`src/rtl/operand_builder_if.sv`:
```
// Key-input, ALU-request/result and display signals of the calculator operand builder.
// slave: the operand_builder itself. master: the environment around it (keypad, ALU, display).
interface operand_builder_if;
  logic [4:0]  i_data;
  logic        i_valid;
  logic        o_ready;
  logic [15:0] o_op_a;
  logic [15:0] o_op_b;
  logic [1:0]  o_opcode;
  logic        o_req_valid;
  logic        i_req_ready;
  logic [15:0] i_res;
  logic        i_res_err;
  logic        i_res_valid;
  logic [15:0] o_disp_value;
  logic        o_disp_err;

  modport slave (
    input  i_data, i_valid, i_req_ready, i_res, i_res_err, i_res_valid,
    output o_ready, o_op_a, o_op_b, o_opcode, o_req_valid, o_disp_value, o_disp_err
  );

  modport master (
    output i_data, i_valid, i_req_ready, i_res, i_res_err, i_res_valid,
    input  o_ready, o_op_a, o_op_b, o_opcode, o_req_valid, o_disp_value, o_disp_err
  );
endinterface

```
`src/rtl/operand_builder.sv`:
```
// Turns keystrokes into calculator operations: builds two decimal operands,
// latches the operator, issues one ALU request per operation and takes the
// result back as the next first operand (chained operations supported).
module operand_builder #(
  parameter int MAX_DIGITS = 4
) (
  input logic             clk,
  input logic             rst,
  operand_builder_if.slave bus
);

  localparam int CNT_W = $clog2(MAX_DIGITS + 1);
  localparam logic [CNT_W-1:0] CNT_MAX = CNT_W'(MAX_DIGITS);

  typedef enum logic [2:0] {
    ST_ENTER_A,
    ST_OP_SET,
    ST_ENTER_B,
    ST_ISSUE,
    ST_WAIT_RES,
    ST_RESULT,
    ST_ERROR
  } state_e;

  state_e           state_q, state_d;
  logic [15:0]      a_q, a_d;
  logic [15:0]      b_q, b_d;
  logic [CNT_W-1:0] cnt_q, cnt_d;
  logic [1:0]       opcode_q, opcode_d;
  logic             pend_vld_q, pend_vld_d;
  logic [1:0]       pend_op_q, pend_op_d;

  // Key decode
  logic        ready;
  logic        key_fire;
  logic        is_digit, is_ac, is_op, is_eq;
  logic [3:0]  digit;
  logic [15:0] digit_ext;
  logic [1:0]  key_op;

  assign ready     = !rst && (state_q != ST_ISSUE) && (state_q != ST_WAIT_RES);
  assign key_fire  = bus.i_valid && ready;
  assign is_digit  = bus.i_data < 5'd10;
  assign is_ac     = bus.i_data == 5'd16;
  assign is_op     = (bus.i_data >= 5'd17) && (bus.i_data <= 5'd20);
  assign is_eq     = bus.i_data == 5'd21;
  assign digit     = bus.i_data[3:0];
  assign digit_ext = {12'd0, digit};
  assign key_op    = 2'(bus.i_data - 5'd17);

  // Shared digit accumulator for whichever operand is being typed.
  // Leading zeros are swallowed and digits past MAX_DIGITS are dropped.
  logic [15:0] acc_in, acc_next;
  logic        acc_take;

  assign acc_in   = (state_q == ST_ENTER_B) ? b_q : a_q;
  assign acc_next = acc_in * 16'd10 + digit_ext;
  assign acc_take = !((digit == 4'd0) && (acc_in == 16'd0)) && (cnt_q < CNT_MAX);

  // Next-state and datapath update for every state
  always_comb begin
    // NOTE: every signal assigned here gets a default first so no latch is inferred.
    state_d    = state_q;
    a_d        = a_q;
    b_d        = b_q;
    cnt_d      = cnt_q;
    opcode_d   = opcode_q;
    pend_vld_d = pend_vld_q;
    pend_op_d  = pend_op_q;

    if (key_fire && is_ac) begin
      a_d        = '0;
      b_d        = '0;
      cnt_d      = '0;
      opcode_d   = '0;
      pend_vld_d = 1'b0;
      pend_op_d  = '0;
      state_d    = ST_ENTER_A;
    end else begin
      unique case (state_q)
        ST_ENTER_A: begin
          if (key_fire && is_digit && acc_take) begin
            a_d   = acc_next;
            cnt_d = cnt_q + CNT_W'(1);
          end else if (key_fire && is_op) begin
            opcode_d = key_op;
            state_d  = ST_OP_SET;
          end
        end
        ST_OP_SET: begin
          if (key_fire && is_op) begin
            opcode_d = key_op;
          end else if (key_fire && is_digit) begin
            b_d     = digit_ext;
            cnt_d   = CNT_W'(digit != 4'd0);
            state_d = ST_ENTER_B;
          end
        end
        ST_ENTER_B: begin
          if (key_fire && is_digit && acc_take) begin
            b_d   = acc_next;
            cnt_d = cnt_q + CNT_W'(1);
          end else if (key_fire && is_eq) begin
            pend_vld_d = 1'b0;
            state_d    = ST_ISSUE;
          end else if (key_fire && is_op) begin
            pend_vld_d = 1'b1;
            pend_op_d  = key_op;
            state_d    = ST_ISSUE;
          end
        end
        ST_ISSUE: begin
          if (bus.i_req_ready) state_d = ST_WAIT_RES;
        end
        ST_WAIT_RES: begin
          if (bus.i_res_valid) begin
            if (bus.i_res_err) begin
              state_d = ST_ERROR;
            end else begin
              a_d   = bus.i_res;
              b_d   = '0;
              cnt_d = '0;
              if (pend_vld_q) begin
                opcode_d   = pend_op_q;
                pend_vld_d = 1'b0;
                pend_op_d  = '0;
                state_d    = ST_OP_SET;
              end else begin
                state_d = ST_RESULT;
              end
            end
          end
        end
        ST_RESULT: begin
          if (key_fire && is_digit) begin
            a_d     = digit_ext;
            cnt_d   = CNT_W'(digit != 4'd0);
            state_d = ST_ENTER_A;
          end else if (key_fire && is_op) begin
            opcode_d = key_op;
            state_d  = ST_OP_SET;
          end
        end
        ST_ERROR: ;
        default: state_d = ST_ENTER_A;
      endcase
    end
  end

  // State and operand registers with synchronous reset
  always_ff @(posedge clk) begin
    // NOTE: sequential state uses non-blocking assignments so all flops update together.
    if (rst) begin
      state_q    <= ST_ENTER_A;
      a_q        <= '0;
      b_q        <= '0;
      cnt_q      <= '0;
      opcode_q   <= '0;
      pend_vld_q <= 1'b0;
      pend_op_q  <= '0;
    end else begin
      state_q    <= state_d;
      a_q        <= a_d;
      b_q        <= b_d;
      cnt_q      <= cnt_d;
      opcode_q   <= opcode_d;
      pend_vld_q <= pend_vld_d;
      pend_op_q  <= pend_op_d;
    end
  end

  assign bus.o_ready      = ready;
  assign bus.o_req_valid  = (state_q == ST_ISSUE);
  assign bus.o_op_a       = a_q;
  assign bus.o_op_b       = b_q;
  assign bus.o_opcode     = opcode_q;
  assign bus.o_disp_value = (state_q == ST_ENTER_B) ? b_q : a_q;
  assign bus.o_disp_err   = (state_q == ST_ERROR);

endmodule
```
`src/flat_wrapper.sv`:
```
// flat-port wrapper written by rule: the top's interface ports become plain ports
module operand_builder_flat 
#(
  parameter int MAX_DIGITS = 4
)
  (clk, rst, bus_i_data, bus_i_valid, bus_i_req_ready, bus_i_res, bus_i_res_err, bus_i_res_valid, bus_o_ready, bus_o_op_a, bus_o_op_b, bus_o_opcode, bus_o_req_valid, bus_o_disp_value, bus_o_disp_err);
  operand_builder_if bus_i ();
  input logic clk;
  input logic rst;
  input wire logic [$bits(bus_i.i_data)-1:0] bus_i_data;
  input wire logic [$bits(bus_i.i_valid)-1:0] bus_i_valid;
  input wire logic [$bits(bus_i.i_req_ready)-1:0] bus_i_req_ready;
  input wire logic [$bits(bus_i.i_res)-1:0] bus_i_res;
  input wire logic [$bits(bus_i.i_res_err)-1:0] bus_i_res_err;
  input wire logic [$bits(bus_i.i_res_valid)-1:0] bus_i_res_valid;
  output wire logic [$bits(bus_i.o_ready)-1:0] bus_o_ready;
  output wire logic [$bits(bus_i.o_op_a)-1:0] bus_o_op_a;
  output wire logic [$bits(bus_i.o_op_b)-1:0] bus_o_op_b;
  output wire logic [$bits(bus_i.o_opcode)-1:0] bus_o_opcode;
  output wire logic [$bits(bus_i.o_req_valid)-1:0] bus_o_req_valid;
  output wire logic [$bits(bus_i.o_disp_value)-1:0] bus_o_disp_value;
  output wire logic [$bits(bus_i.o_disp_err)-1:0] bus_o_disp_err;
  assign bus_i.i_data = bus_i_data;
  assign bus_i.i_valid = bus_i_valid;
  assign bus_i.i_req_ready = bus_i_req_ready;
  assign bus_i.i_res = bus_i_res;
  assign bus_i.i_res_err = bus_i_res_err;
  assign bus_i.i_res_valid = bus_i_res_valid;
  assign bus_o_ready = bus_i.o_ready;
  assign bus_o_op_a = bus_i.o_op_a;
  assign bus_o_op_b = bus_i.o_op_b;
  assign bus_o_opcode = bus_i.o_opcode;
  assign bus_o_req_valid = bus_i.o_req_valid;
  assign bus_o_disp_value = bus_i.o_disp_value;
  assign bus_o_disp_err = bus_i.o_disp_err;
  operand_builder #(.MAX_DIGITS(MAX_DIGITS)) u_core (.clk(clk), .rst(rst), .bus(bus_i));
endmodule
```
`config.mk`:
```
export PLATFORM = ihp-sg13g2
export DESIGN_NAME = operand_builder_flat
export DESIGN_NICKNAME = d
export VERILOG_FILES = /design/src/rtl/operand_builder_if.sv /design/src/rtl/operand_builder.sv /design/src/flat_wrapper.sv
export SDC_FILE = /design/constraint.sdc
export NUM_CORES = 1
export LEC_CHECK = 0
export BUFFER_PORTS_ARGS = -buffer_cell sg13g2_buf_2
export CORE_UTILIZATION = 25
export DETAILED_ROUTE_END_ITERATION = 16
export PLACE_DENSITY_LB_ADDON = 0.12
export SLEW_MARGIN = 30
export SYNTH_ARGS = -nofsm -noshare
export SYNTH_HDL_FRONTEND = slang
export SYNTH_SLANG_ARGS = --single-unit
```
`constraint.sdc`:
```
create_clock -name clk -period 2.88 [get_ports clk]
set_clock_uncertainty 0.15 [all_clocks]
set_input_delay 0.144 -clock clk [delete_from_list [all_inputs] [get_ports clk]]
set_output_delay 0.144 -clock clk [all_outputs]
set_load 0.1 [all_outputs]
```
`ihp-sg13g2_excerpts/config.mk`:
```
# Some lines of ihp-sg13g2/config.mk
# A value set with ?= is a default, which the design's own settings replace.
export DONT_USE_CELLS += \
sg13g2_lgcp_1 \
sg13g2_sighold \
sg13g2_slgcp_1 \
sg13g2_dfrbp_2
export IO_PLACER_V ?= Metal2
export IO_PLACER_H ?= Metal3
export MIN_ROUTING_LAYER    ?= Metal2
export MAX_ROUTING_LAYER    ?= Metal5
```
`ihp-sg13g2_excerpts/tech.lef`:
```
# Some lines of ihp-sg13g2/lef/sg13g2_tech.lef
LAYER Metal2
  TYPE ROUTING ;
  DIRECTION VERTICAL ;
  PITCH 0.48 ;
  WIDTH 0.20 ;
END Metal2
LAYER Metal3
  TYPE ROUTING ;
  DIRECTION HORIZONTAL ;
  PITCH 0.42 ;
  WIDTH 0.20 ;
END Metal3
LAYER Metal4
  TYPE ROUTING ;
  DIRECTION VERTICAL ;
  PITCH 0.48 ;
  WIDTH 0.20 ;
END Metal4
LAYER Metal5
  TYPE ROUTING ;
  DIRECTION HORIZONTAL ;
  PITCH 0.42 ;
  WIDTH 0.20 ;
END Metal5
# Some lines of ihp-sg13g2/lef/sg13g2_stdcell.lef
SITE CoreSite
  CLASS CORE ;
  SIZE 0.48 BY 3.78 ;
END CoreSite
```
`ihp-sg13g2_excerpts/setRC.tcl`:
```
# Some lines of ihp-sg13g2/setRC.tcl
# kohm/um and pF/um, for estimates until the routed wires are extracted.
set_layer_rc -layer Metal2 -resistance 2.53519E-03 -capacitance 1.69121E-04
set_layer_rc -layer Metal3 -resistance 1.54329E-03 -capacitance 1.82832E-04
set_layer_rc -layer Metal4 -resistance 6.31424E-04 -capacitance 1.66454E-04
set_layer_rc -layer Metal5 -resistance 6.84051E-04 -capacitance 8.57431E-05
set_wire_rc -signal -resistance 2.07259E-03 -capacitance 1.73072E-04
set_wire_rc -clock -resistance 2.48603E-03 -capacitance 1.44812E-04
```
`ihp-sg13g2_excerpts/cells.lib`:
```
/* Excerpt of the cell library that the flow read, with its values unchanged. Cells: for some kinds
   of gate, the type with the most instances after synthesis. It also covers part of the worst setup
   path after layout. Some of that path's arcs have their delay table, with only the index points
   near the path's slews and loads. Where several tables fit an arc's edges, the slowest sets its
   delay; tables that set no delay on this path are left out. Other cells, attributes and tables are
   omitted. */
/* ihp-sg13g2/lib/sg13g2_stdcell_typ_1p20V_25C.lib */
library (sg13g2_stdcell_typ_1p20V_25C) {
  delay_model : table_lookup;
  capacitive_load_unit (1,pf);
  leakage_power_unit : "1pW";
  time_unit : "1ns";
  voltage_unit : "1V";
  input_threshold_pct_fall : 50;
  input_threshold_pct_rise : 50;
  nom_temperature : 25;
  nom_voltage : 1.2;
  output_threshold_pct_fall : 50;
  output_threshold_pct_rise : 50;
  slew_lower_threshold_pct_fall : 20;
  slew_lower_threshold_pct_rise : 20;
  slew_upper_threshold_pct_fall : 80;
  slew_upper_threshold_pct_rise : 80;
  operating_conditions (sg13g2_stdcell_typ_1p20V_25C) {
    process : 1;
    temperature : 25;
    voltage : 1.2;
  }
  lu_table_template (TIMING_DELAY_7x7ds1) {
    variable_1 : input_net_transition;
    variable_2 : total_output_net_capacitance;
  }
  cell (sg13g2_a21oi_1) {
    area : 9.072;
    cell_leakage_power : 114.477;
    pin (Y) {
      direction : "output";
      function : "!((A1*A2)+B1)";
    }
    pin (A1) {
      direction : "input";
      capacitance : 0.00301392;
    }
    pin (A2) {
      direction : "input";
      capacitance : 0.00304949;
    }
    pin (B1) {
      direction : "input";
      capacitance : 0.00287829;
    }
  }
  cell (sg13g2_a221oi_1) {
    area : 14.5152;
    pin (Y) {
      direction : "output";
      function : "!((A1*A2)+(B1*B2)+C1)";
      timing () {
        related_pin : "B1";
        timing_sense : negative_unate;
        timing_type : combinational;
        when : "(A1 * !A2 * B2 * !C1)";
        cell_rise (TIMING_DELAY_7x7ds1) {
          index_1 ("0.0186, 0.0966, 0.174");
          index_2 ("0.001, 0.0234, 0.039");
          values ( \
            "0.0954356, 0.296232, 0.433787", \
            "0.122105, 0.32595, 0.464102", \
            "0.141586, 0.351917, 0.490416" \
          );
        }
      }
    }
    pin (A1) {
      direction : "input";
      capacitance : 0.00296655;
    }
    pin (A2) {
      direction : "input";
      capacitance : 0.00300247;
    }
    pin (B1) {
      direction : "input";
      capacitance : 0.00292453;
    }
    pin (B2) {
      direction : "input";
      capacitance : 0.00302059;
    }
    pin (C1) {
      direction : "input";
      capacitance : 0.0028559;
    }
  }
  cell (sg13g2_buf_1) {
    area : 7.2576;
    cell_leakage_power : 110.317;
    pin (X) {
      direction : "output";
      function : "A";
    }
    pin (A) {
      direction : "input";
      capacitance : 0.00226339;
    }
  }
  cell (sg13g2_buf_2) {
    area : 9.072;
    pin (X) {
      direction : "output";
      function : "A";
      timing () {
        related_pin : "A";
        timing_sense : positive_unate;
        timing_type : combinational;
        cell_fall (TIMING_DELAY_7x7ds1) {
          index_1 ("0.174, 0.3294, 0.6408");
          index_2 ("0.001, 0.0468");
          values ( \
            "0.121182, 0.185907", \
            "0.154834, 0.224317", \
            "0.200369, 0.278554" \
          );
        }
      }
    }
    pin (A) {
      direction : "input";
      capacitance : 0.00261926;
    }
  }
  cell (sg13g2_dfrbpq_1) {
    area : 48.9888;
    pin (Q) {
      direction : "output";
      function : "IQ";
      timing () {
        related_pin : "CLK";
        timing_sense : non_unate;
        timing_type : rising_edge;
        cell_rise (TIMING_DELAY_7x7ds1) {
          index_1 ("0.0186, 0.0966, 0.174");
          index_2 ("0.001, 0.0234, 0.039");
          values ( \
            "0.156312, 0.221556, 0.264872", \
            "0.193883, 0.259702, 0.303134", \
            "0.219552, 0.28525, 0.328671" \
          );
        }
      }
    }
    pin (CLK) {
      direction : "input";
      capacitance : 0.00276968;
    }
    pin (D) {
      direction : "input";
      capacitance : 0.00141962;
    }
    pin (RESET_B) {
      direction : "input";
      capacitance : 0.00508666;
    }
    ff (IQ,IQN) {
      clear : "RESET_B'";
      clocked_on : "CLK";
      next_state : "D";
    }
  }
  cell (sg13g2_mux4_1) {
    area : 38.1024;
    pin (X) {
      direction : "output";
      function : "(A0*(!S0*!S1))+(A1*(S0*!S1))+(A2*(!S0*S1))+(A3*(S0*S1))";
      timing () {
        related_pin : "S0";
        timing_sense : negative_unate;
        timing_type : combinational;
        when : "(A2 * !A3 * S1)";
        cell_rise (TIMING_DELAY_7x7ds1) {
          index_1 ("0.0966, 0.174, 0.3294");
          index_2 ("0.001, 0.0234, 0.039");
          values ( \
            "0.21308, 0.294029, 0.338883", \
            "0.238237, 0.318773, 0.363891", \
            "0.275811, 0.356416, 0.401294" \
          );
        }
      }
    }
    pin (A0) {
      direction : "input";
      capacitance : 0.0027824;
    }
    pin (A1) {
      direction : "input";
      capacitance : 0.00275974;
    }
    pin (A2) {
      direction : "input";
      capacitance : 0.00278105;
    }
    pin (A3) {
      direction : "input";
      capacitance : 0.00284281;
    }
    pin (S0) {
      direction : "input";
      capacitance : 0.00824878;
    }
    pin (S1) {
      direction : "input";
      capacitance : 0.00501805;
    }
  }
  cell (sg13g2_nand2_1) {
    area : 7.2576;
    cell_leakage_power : 81.2456;
    pin (Y) {
      direction : "output";
      function : "!(A*B)";
      timing () {
        related_pin : "A";
        timing_sense : negative_unate;
        timing_type : combinational;
        cell_fall (TIMING_DELAY_7x7ds1) {
          index_1 ("0.0186, 0.0966, 0.174");
          index_2 ("0.0234, 0.039, 0.0648");
          values ( \
            "0.124142, 0.187883, 0.29313", \
            "0.165599, 0.230177, 0.335584", \
            "0.201198, 0.27019, 0.377409" \
          );
        }
      }
    }
    pin (A) {
      direction : "input";
      capacitance : 0.00288593;
    }
    pin (B) {
      direction : "input";
      capacitance : 0.00297812;
    }
  }
  cell (sg13g2_nor2_1) {
    area : 7.2576;
    cell_leakage_power : 82.9235;
    pin (Y) {
      direction : "output";
      function : "!(A+B)";
    }
    pin (A) {
      direction : "input";
      capacitance : 0.00304068;
    }
    pin (B) {
      direction : "input";
      capacitance : 0.00291906;
    }
  }
  cell (sg13g2_nor2b_1) {
    area : 9.072;
    pin (Y) {
      direction : "output";
      function : "!(A+!B_N)";
      timing () {
        related_pin : "B_N";
        timing_sense : positive_unate;
        timing_type : combinational;
        cell_rise (TIMING_DELAY_7x7ds1) {
          index_1 ("0.0186, 0.0966");
          index_2 ("0.001, 0.0234");
          values ( \
            "0.0718906, 0.203199", \
            "0.105429, 0.236985" \
          );
        }
      }
    }
    pin (A) {
      direction : "input";
      capacitance : 0.00292348;
    }
    pin (B_N) {
      direction : "input";
      capacitance : 0.00226593;
    }
  }
  cell (sg13g2_o21ai_1) {
    area : 9.072;
    cell_leakage_power : 126.64;
    pin (Y) {
      direction : "output";
      function : "!((A1+A2)*B1)";
      timing () {
        related_pin : "A1";
        timing_sense : negative_unate;
        timing_type : combinational;
        cell_fall (TIMING_DELAY_7x7ds1) {
          index_1 ("0.3294, 0.6408, 1.263");
          index_2 ("0.001, 0.0234");
          values ( \
            "0.11147, 0.254549", \
            "0.137592, 0.328458", \
            "0.166737, 0.433131" \
          );
        }
      }
    }
    pin (A1) {
      direction : "input";
      capacitance : 0.00337155;
    }
    pin (A2) {
      direction : "input";
      capacitance : 0.0033406;
    }
    pin (B1) {
      direction : "input";
      capacitance : 0.00320963;
    }
  }
}
```
Word level (Yosys, flattened, before mapping)

Index checks and enable logic that the tools add are counted.

Muxes and demuxes: 49
$mul: 1
Div/mod/pow operators: 0
Add/subtract/negate cells: 3
Shifts and indexed selects: 0
Bitwise logic cells: 1
Reductions and logical operators: 31
Equality and inequality tests: 26
Magnitude comparators: 4

Operators by type and width:

| kind                                                      | number |
|---|---|
| two-way mux 16 bit                                        | 8 |
| case mux 16 bit (3 select lines)                          | 2 |
| two-way mux 3 bit                                         | 17 |
| two-way mux 2 bit                                         | 12 |
| case mux 3 bit (7 select lines)                           | 1 |
| adder 16 x 4 -> 16 bit                                    | 1 |
| zero test 16 bit                                          | 1 |
| multiplier 16 x 3 -> 15 bit (second input constant)       | 1 |
| inequality test 2 bit (second input constant)             | 8 |
| AND reduction 5 bit                                       | 3 |
| inequality test 2 x 1 -> 1 bit (second input constant)    | 7 |
| case mux 3 bit (4 select lines)                           | 1 |
| AND reduction 6 bit                                       | 2 |
| nonzero test 4 bit                                        | 3 |
| logical AND 1 bit                                         | 11 |
| == test 5 bit (second input constant)                     | 2 |
| == test 3 bit (second input constant)                     | 3 |
| case mux 2 bit (4 select lines)                           | 1 |
| AND reduction 8 bit                                       | 1 |
| AND reduction 7 bit                                       | 1 |
| == test 3 x 2 -> 1 bit (second input constant)            | 2 |
| nonzero test 3 bit                                        | 2 |
| greater-or-equal comparator 5 bit (second input constant) | 1 |
| <= comparator 5 bit (second input constant)               | 1 |
| other kinds (17)                                          | 23 |

Output and inout port bits: 53
Memory bits (read-only): 0
Flip-flop bits (word level): 43
Memories kept: 0
Word-level logic and storage cells: 122
RAM bits: 0
Bits in latches: 0

Logic depth before layout (Yosys ltp)

Word-level depth: 9
Gate-level depth with buffers: 16
Gate-level depth less buffers: 13

Worst setup path before layout

OpenSTA, ideal clock, no wires.

Path type: flip-flop to flip-flop
Start: register u_core.b_q[3] (netlist: u_core.bus.o_op_b[3])
End: register u_core.a_q[13] (netlist: u_core.bus.o_op_a[13])
Arrival: 2.461 ns
Path slack: 0.143 ns
Path buffers: 1
Stages on the path, launching flop included: 11
Period minus slack after synthesis: 2.737 ns
Setup time: 0.126 ns
Required time: 2.604 ns
Path through: dfrbpq_1 > buf_1 > mux2_1 > xnor2_1 > xnor2_1 > nor4_2 > nand4_1 > or3_1 > a22oi_1 > mux2_1 > a21oi_1

Word-level cells in the longest chain between the ends: 8

RTL lines:

| element                                                             | line                   | RTL |
|---|---|---|
| start, declared                                                     | operand_builder.sv:27  | `logic [15:0] b_q, b_d;` |
| start signal, assigned                                              | operand_builder.sv:156 | `b_q <= '0;` |
| start signal, assigned                                              | operand_builder.sv:164 | `b_q <= b_d;` |
| two-way mux 16 bit *                                                | n/a                    |  |
| via bus_o_disp_value[3]                                             | flat_wrapper.sv:21     | `output wire logic [$bits(bus_i.o_disp_value)-1:0] bus_o_disp_value;` |
| branches (longest 7 deep; another with multiplier 16 x 3 -> 15 bit) | n/a                    |  |
| end signal, assigned                                                | operand_builder.sv:155 | `a_q <= '0;` |
| end signal, assigned                                                | operand_builder.sv:163 | `a_q <= a_d;` |
| end, declared                                                       | operand_builder.sv:26  | `logic [15:0] a_q, a_d;` |

Mark *: on every way through the listed nets, which the timed path passes. The select of a mux whose other input is x is not followed.
A chain may end at the register's enable or synchronous reset.

Worst setup path in the final report

Start: register u_core.state_q[1]
End: register u_core.a_q[14] (netlist: u_core.bus.o_op_a[14])

Word-level cells in the longest chain between the ends: 9

RTL lines:

| element                                                             | line                   | RTL |
|---|---|---|
| start, declared                                                     | operand_builder.sv:25  | `state_e state_q, state_d;` |
| start signal, assigned                                              | operand_builder.sv:162 | `state_q <= state_d;` |
| branches (longest 9 deep; another with multiplier 16 x 3 -> 15 bit) | n/a                    |  |

Several ways; the timed one is not identified. The select of a mux whose other input is x is not followed.

The excerpt's cells in the synthesized netlist

Cells by type:

| cell type        | number | area of all instances (µm²) |
|---|---|---|
| nor2_1           | 73     | 529.8 |
| o21ai_1          | 64     | 580.6 |
| a21oi_1          | 52     | 471.7 |
| buf_1            | 49     | 355.6 |
| nand2_1          | 47     | 341.1 |
| dfrbpq_1         | 43     | 2106.5 |
| a221oi_1         | 22     | 319.3 |
| nor2b_1          | 15     | 136.1 |
| buf_2            | 10     | 90.7 |
| mux4_1           | 1      | 38.1 |
| other types (28) | 291    | 3348.6 |
| all cells        | 667    | 8318.2 |

Cell delays on the worst setup path of the routed design

Loads are pin plus wire capacitance. Wire resistance can move a delay away from a plain table lookup.

Path type: flip-flop to flip-flop
Clock arrival at the launching flip-flop: 0.1884 ns

Arc by arc:

| cell type | arc      | transitions  | wire delay to the input (ns) | slew at the input (ns) | load capacitance (pF) | arc delay (ns) |
|---|---|---|---|---|---|---|
| dfrbpq_1  | CLK -> Q | rise -> rise | 0.0000                       | 0.0319                 | 0.0375                | 0.2669 |
| buf_2     | A -> X   | rise -> rise | 0.0003                       | 0.1573                 | 0.0279                | 0.1549 |
| nand2_1   | A -> Y   | rise -> fall | 0.0004                       | 0.0694                 | 0.0325                | 0.1882 |
| buf_2     | A -> X   | fall -> fall | 0.0005                       | 0.1968                 | 0.0326                | 0.1710 |
| buf_8     | A -> X   | fall -> fall | 0.0005                       | 0.0660                 | 0.0400                | 0.0992 |
| buf_1     | A -> X   | fall -> fall | 0.0009                       | 0.0309                 | 0.0514                | 0.1751 |
| mux4_1    | S0 -> X  | fall -> rise | 0.0012                       | 0.1635                 | 0.0179                | 0.2954 |
| nor2_1    | A -> Y   | rise -> fall | 0.0004                       | 0.0948                 | 0.0040                | 0.0602 |
| a221oi_1  | B1 -> Y  | fall -> rise | 0.0000                       | 0.0373                 | 0.0294                | 0.3556 |
| o21ai_1   | A1 -> Y  | rise -> fall | 0.0011                       | 0.4172                 | 0.0062                | 0.1555 |
| xnor2_1   | B -> Y   | fall -> fall | 0.0000                       | 0.1010                 | 0.0172                | 0.1730 |
| xnor2_1   | B -> Y   | fall -> fall | 0.0003                       | 0.1196                 | 0.0092                | 0.1446 |
| o21ai_1   | A2 -> Y  | fall -> rise | 0.0001                       | 0.0912                 | 0.0033                | 0.1026 |
| nor2b_1   | B_N -> Y | rise -> rise | 0.0000                       | 0.0784                 | 0.0026                | 0.1068 |

Arrival: 2.6428 ns
Required time: 2.7950 ns
Path slack: 0.1522 ns

==> flow_metrics.tcl <==
set metrics [dict create \
    pin_count 80 \
    antenna_found_initial 0 \
    h-tree-depth 3 \
    regArea_sq_um 2110 \
    slew_violations 0 \
    insertion_delay_ps 190 \
    n_fill_cell 2305 \
    fin_crit_sh_pct 94.7 \
    ys_top_cells_by_area "dfrbpq_1 (25%), xnor2_1 (7.2%), o21ai_1 (7.0%)" \
    taps 0 \
    maxCapViolations 0 \
    dp_cells 796 \
    io_buffer_count 79 \
    synth_ff_type "dfrbpq_1" \
    fin_cells 812 \
    metal4_usage_pct 0.0558 \
    die_h_microns 217 \
    dr_wl_metal3_microns 11900 \
    grt_busiest_layer "Metal2" \
    drc 0 \
    fanout_violations 0 \
    via_per_inst 6.35 \
    metal2_usage_pct 17.3 \
    syn_area_per_cell_sq_um 12.5 \
    core_sq_um 32300 \
    maxSlewHeadroom_pct 82.5 \
    grt_pass1_wl_microns 38400 \
    hold_buffers 0 \
    cts_tree "built" \
    syn_area_sq_um 8320 \
    clock_path_buffers 2 \
    nets 836 \
    worstSetupPathType "flop to flop" \
    dpl.hpwl_microns 20900 \
    clk_pin_slew_ps 30 \
    ant_nets 0 \
    tightest_slew_ps 439 \
    fin_crit_ps 2730 \
    cp_slowest_cell "a221oi_1" \
    cp_slowest_stage_delay_ps 360 \
    yosysMostFrequentCell "nor2_1" \
    vias 5157 \
    crit_path_end_kind "flop" \
    status "completed" \
    vdd_drop_max_v 0.00191 \
    fp-row-count 47 \
    wl_metal4_microns 573 \
    syn_to_final_growth_pct 15.2 \
    power_density_nw_per_um2 158 \
    grt_max_degree 9 \
    rsz0062_at_grt "true" \
    die-area_sq_um 47300 \
    grtUsageTotal_pct 7.22 \
    yosysTopAreaCell "dfrbpq_1" \
    gp_congestion 0.531 \
    yosysWarningCount 1 \
    crit_required_ps 2800 \
    drt-pass1-iter-count 4 \
    synth_top_area_share_pct 25.3 \
    hold_violations 0 \
    p_leak_nw 1440 \
    grt-ovfl-total 0 \
    synth-seq-cells 43 \
    cts_num_sinks 43 \
    fin_area_sq_um 9590 \
    setup_violations 0 \
    timing.fmax_mhz 367 \
    path_buf_inv 4 \
    hold_path.class "input port to flop" \
    cp-start-kind "flop" \
    drt_iter0_markers 296 \
    yosys.cell_types.count 38 \
    cp_top_family "compound AO/OA/AOI/OAI gates" \
    crit_fanout 8 \
    post_dp_cell_area_sq_um 9320 \
    antenna_cells 0 \
    wl_per_cell_microns 31.6 \
    fin_util_pct 29.7 \
    initial_core_util_pct 25.7 \
    cts_root_buffer "buf_8" \
    grt_use_metal3_pct 12.1 \
    drt-total-wl_microns 25700 \
    wl_metal2_microns 13200 \
    multiInputGateArea_sq_um 5500 \
    seq_area_frac_synth_pct 25.3 \
    arrival_ps 2640 \
    die_w_microns 217 \
    path_cells "buf_2, nand2_1, buf_2, buf_8, buf_1, mux4_1, nor2_1, a221oi_1, o21ai_1, xnor2_1, xnor2_1, o21ai_1, nor2b_1" \
    grt_pass1_vias 5286 \
    drive_above_1_share_pct 13.4 \
    syn_inst 667 \
    numCtsBuffers 9 \
    synth_top_cells_by_count "nor2_1 (73), o21ai_1 (64), a21oi_1 (52)" \
]
final cells by class:
| type | count | area share, % |
|---|---|---|
| multi-input combinational | 534 | 57.3 |
| timing repair buffer | 153 | 13.5 |
| tie | 43 | 3.26 |
| sequential | 43 | 22.0 |
| clock inverter | 5 | 0.284 |
| inverter | 25 | 1.44 |
| clock buffer | 9 | 2.21 |
sequential cells by signal, summed over array words and instances, names as in the netlist:
register             flops
u_core.cnt_q             3
u_core.bus.o_opcode      2
u_core.bus.o_op_a       16
u_core.state_q           3
u_core.bus.o_op_b       16
u_core.pend_vld_q        1
u_core.pend_op_q         2
power breakdown:
part,internal (mW),total [mW],switching [mW]
Clock,0.235,0.422,0.185
Sequential,0.823,0.834,0.0115
Combinational,0.0805,0.261,0.180
Total,1.14,1.52,0.377
through the flow:
stage	setup TNS (ps)	total power, mW	worst slack (ps)	hold WS [ps]
5_1_grt	-12.7	1.57	-12.7	18.3
4_1_cts	0	1.53	176	20.6
6_report	0	1.52	152	33.4
3_3_place_gp	0	1.10	233	141
2_1_floorplan	0	1.03	143	134
3_5_place_dp	0	1.10	209	151
routing by layer:
metal   up-vias  part of all wire, %
Metal1     2604                    -
Metal5        -                    0
Metal4        0                  2.2
Metal2     2444                   51
Metal3      109                   47
cells in the final DEF, fill, tap and decap left out, types with 25 or more instances in the layout:
master    count
a21oi_1      51
buf_1        63
buf_2        88
dfrbpq_1     43
inv_1        29
nand2_1      47
nand3_1      25
nor2_1       73
nor3_1       35
o21ai_1      64
tiehi        43
xnor2_1      41
cell families after synthesis:
logic type,count (synthesis),synth area share (%)
flops,43,25.3
simple gates,288,30.6
xor+xnor,53,9.25
buf+inv,89,8.59
mux,22,5.06
compound gates,171,21.1
other cells,1,0.0872
path summary, 6_finish.rpt:
check	end	depth (start not counted)	start	slack, ps
max	u_core.bus.o_op_a[14]	13	u_core.state_q[1]	150
min	u_core.bus.o_op_a[13]	3	bus_i_res[13]	30
min reg2reg	u_core.bus.o_opcode[1]	2	u_core.bus.o_opcode[1]	160
max reg2reg	u_core.bus.o_op_a[14]	13	u_core.state_q[1]	150
worst reg2reg max path, stage by stage (launching register included):
cell      delay (ps)
dfrbpq_1         270
buf_2            160
nand2_1          190
buf_2            170
buf_8            100
buf_1            180
mux4_1           300
nor2_1            60
a221oi_1         360
o21ai_1          160
xnor2_1          170
xnor2_1          140
o21ai_1          100
nor2b_1          110
timing repair:
item,4_1_cts,5_1_grt
gates resized for setup,0,1
setup buffers,0,2
endpoints found under the setup margin,0,8
Power figures use the tool's default switching activity.
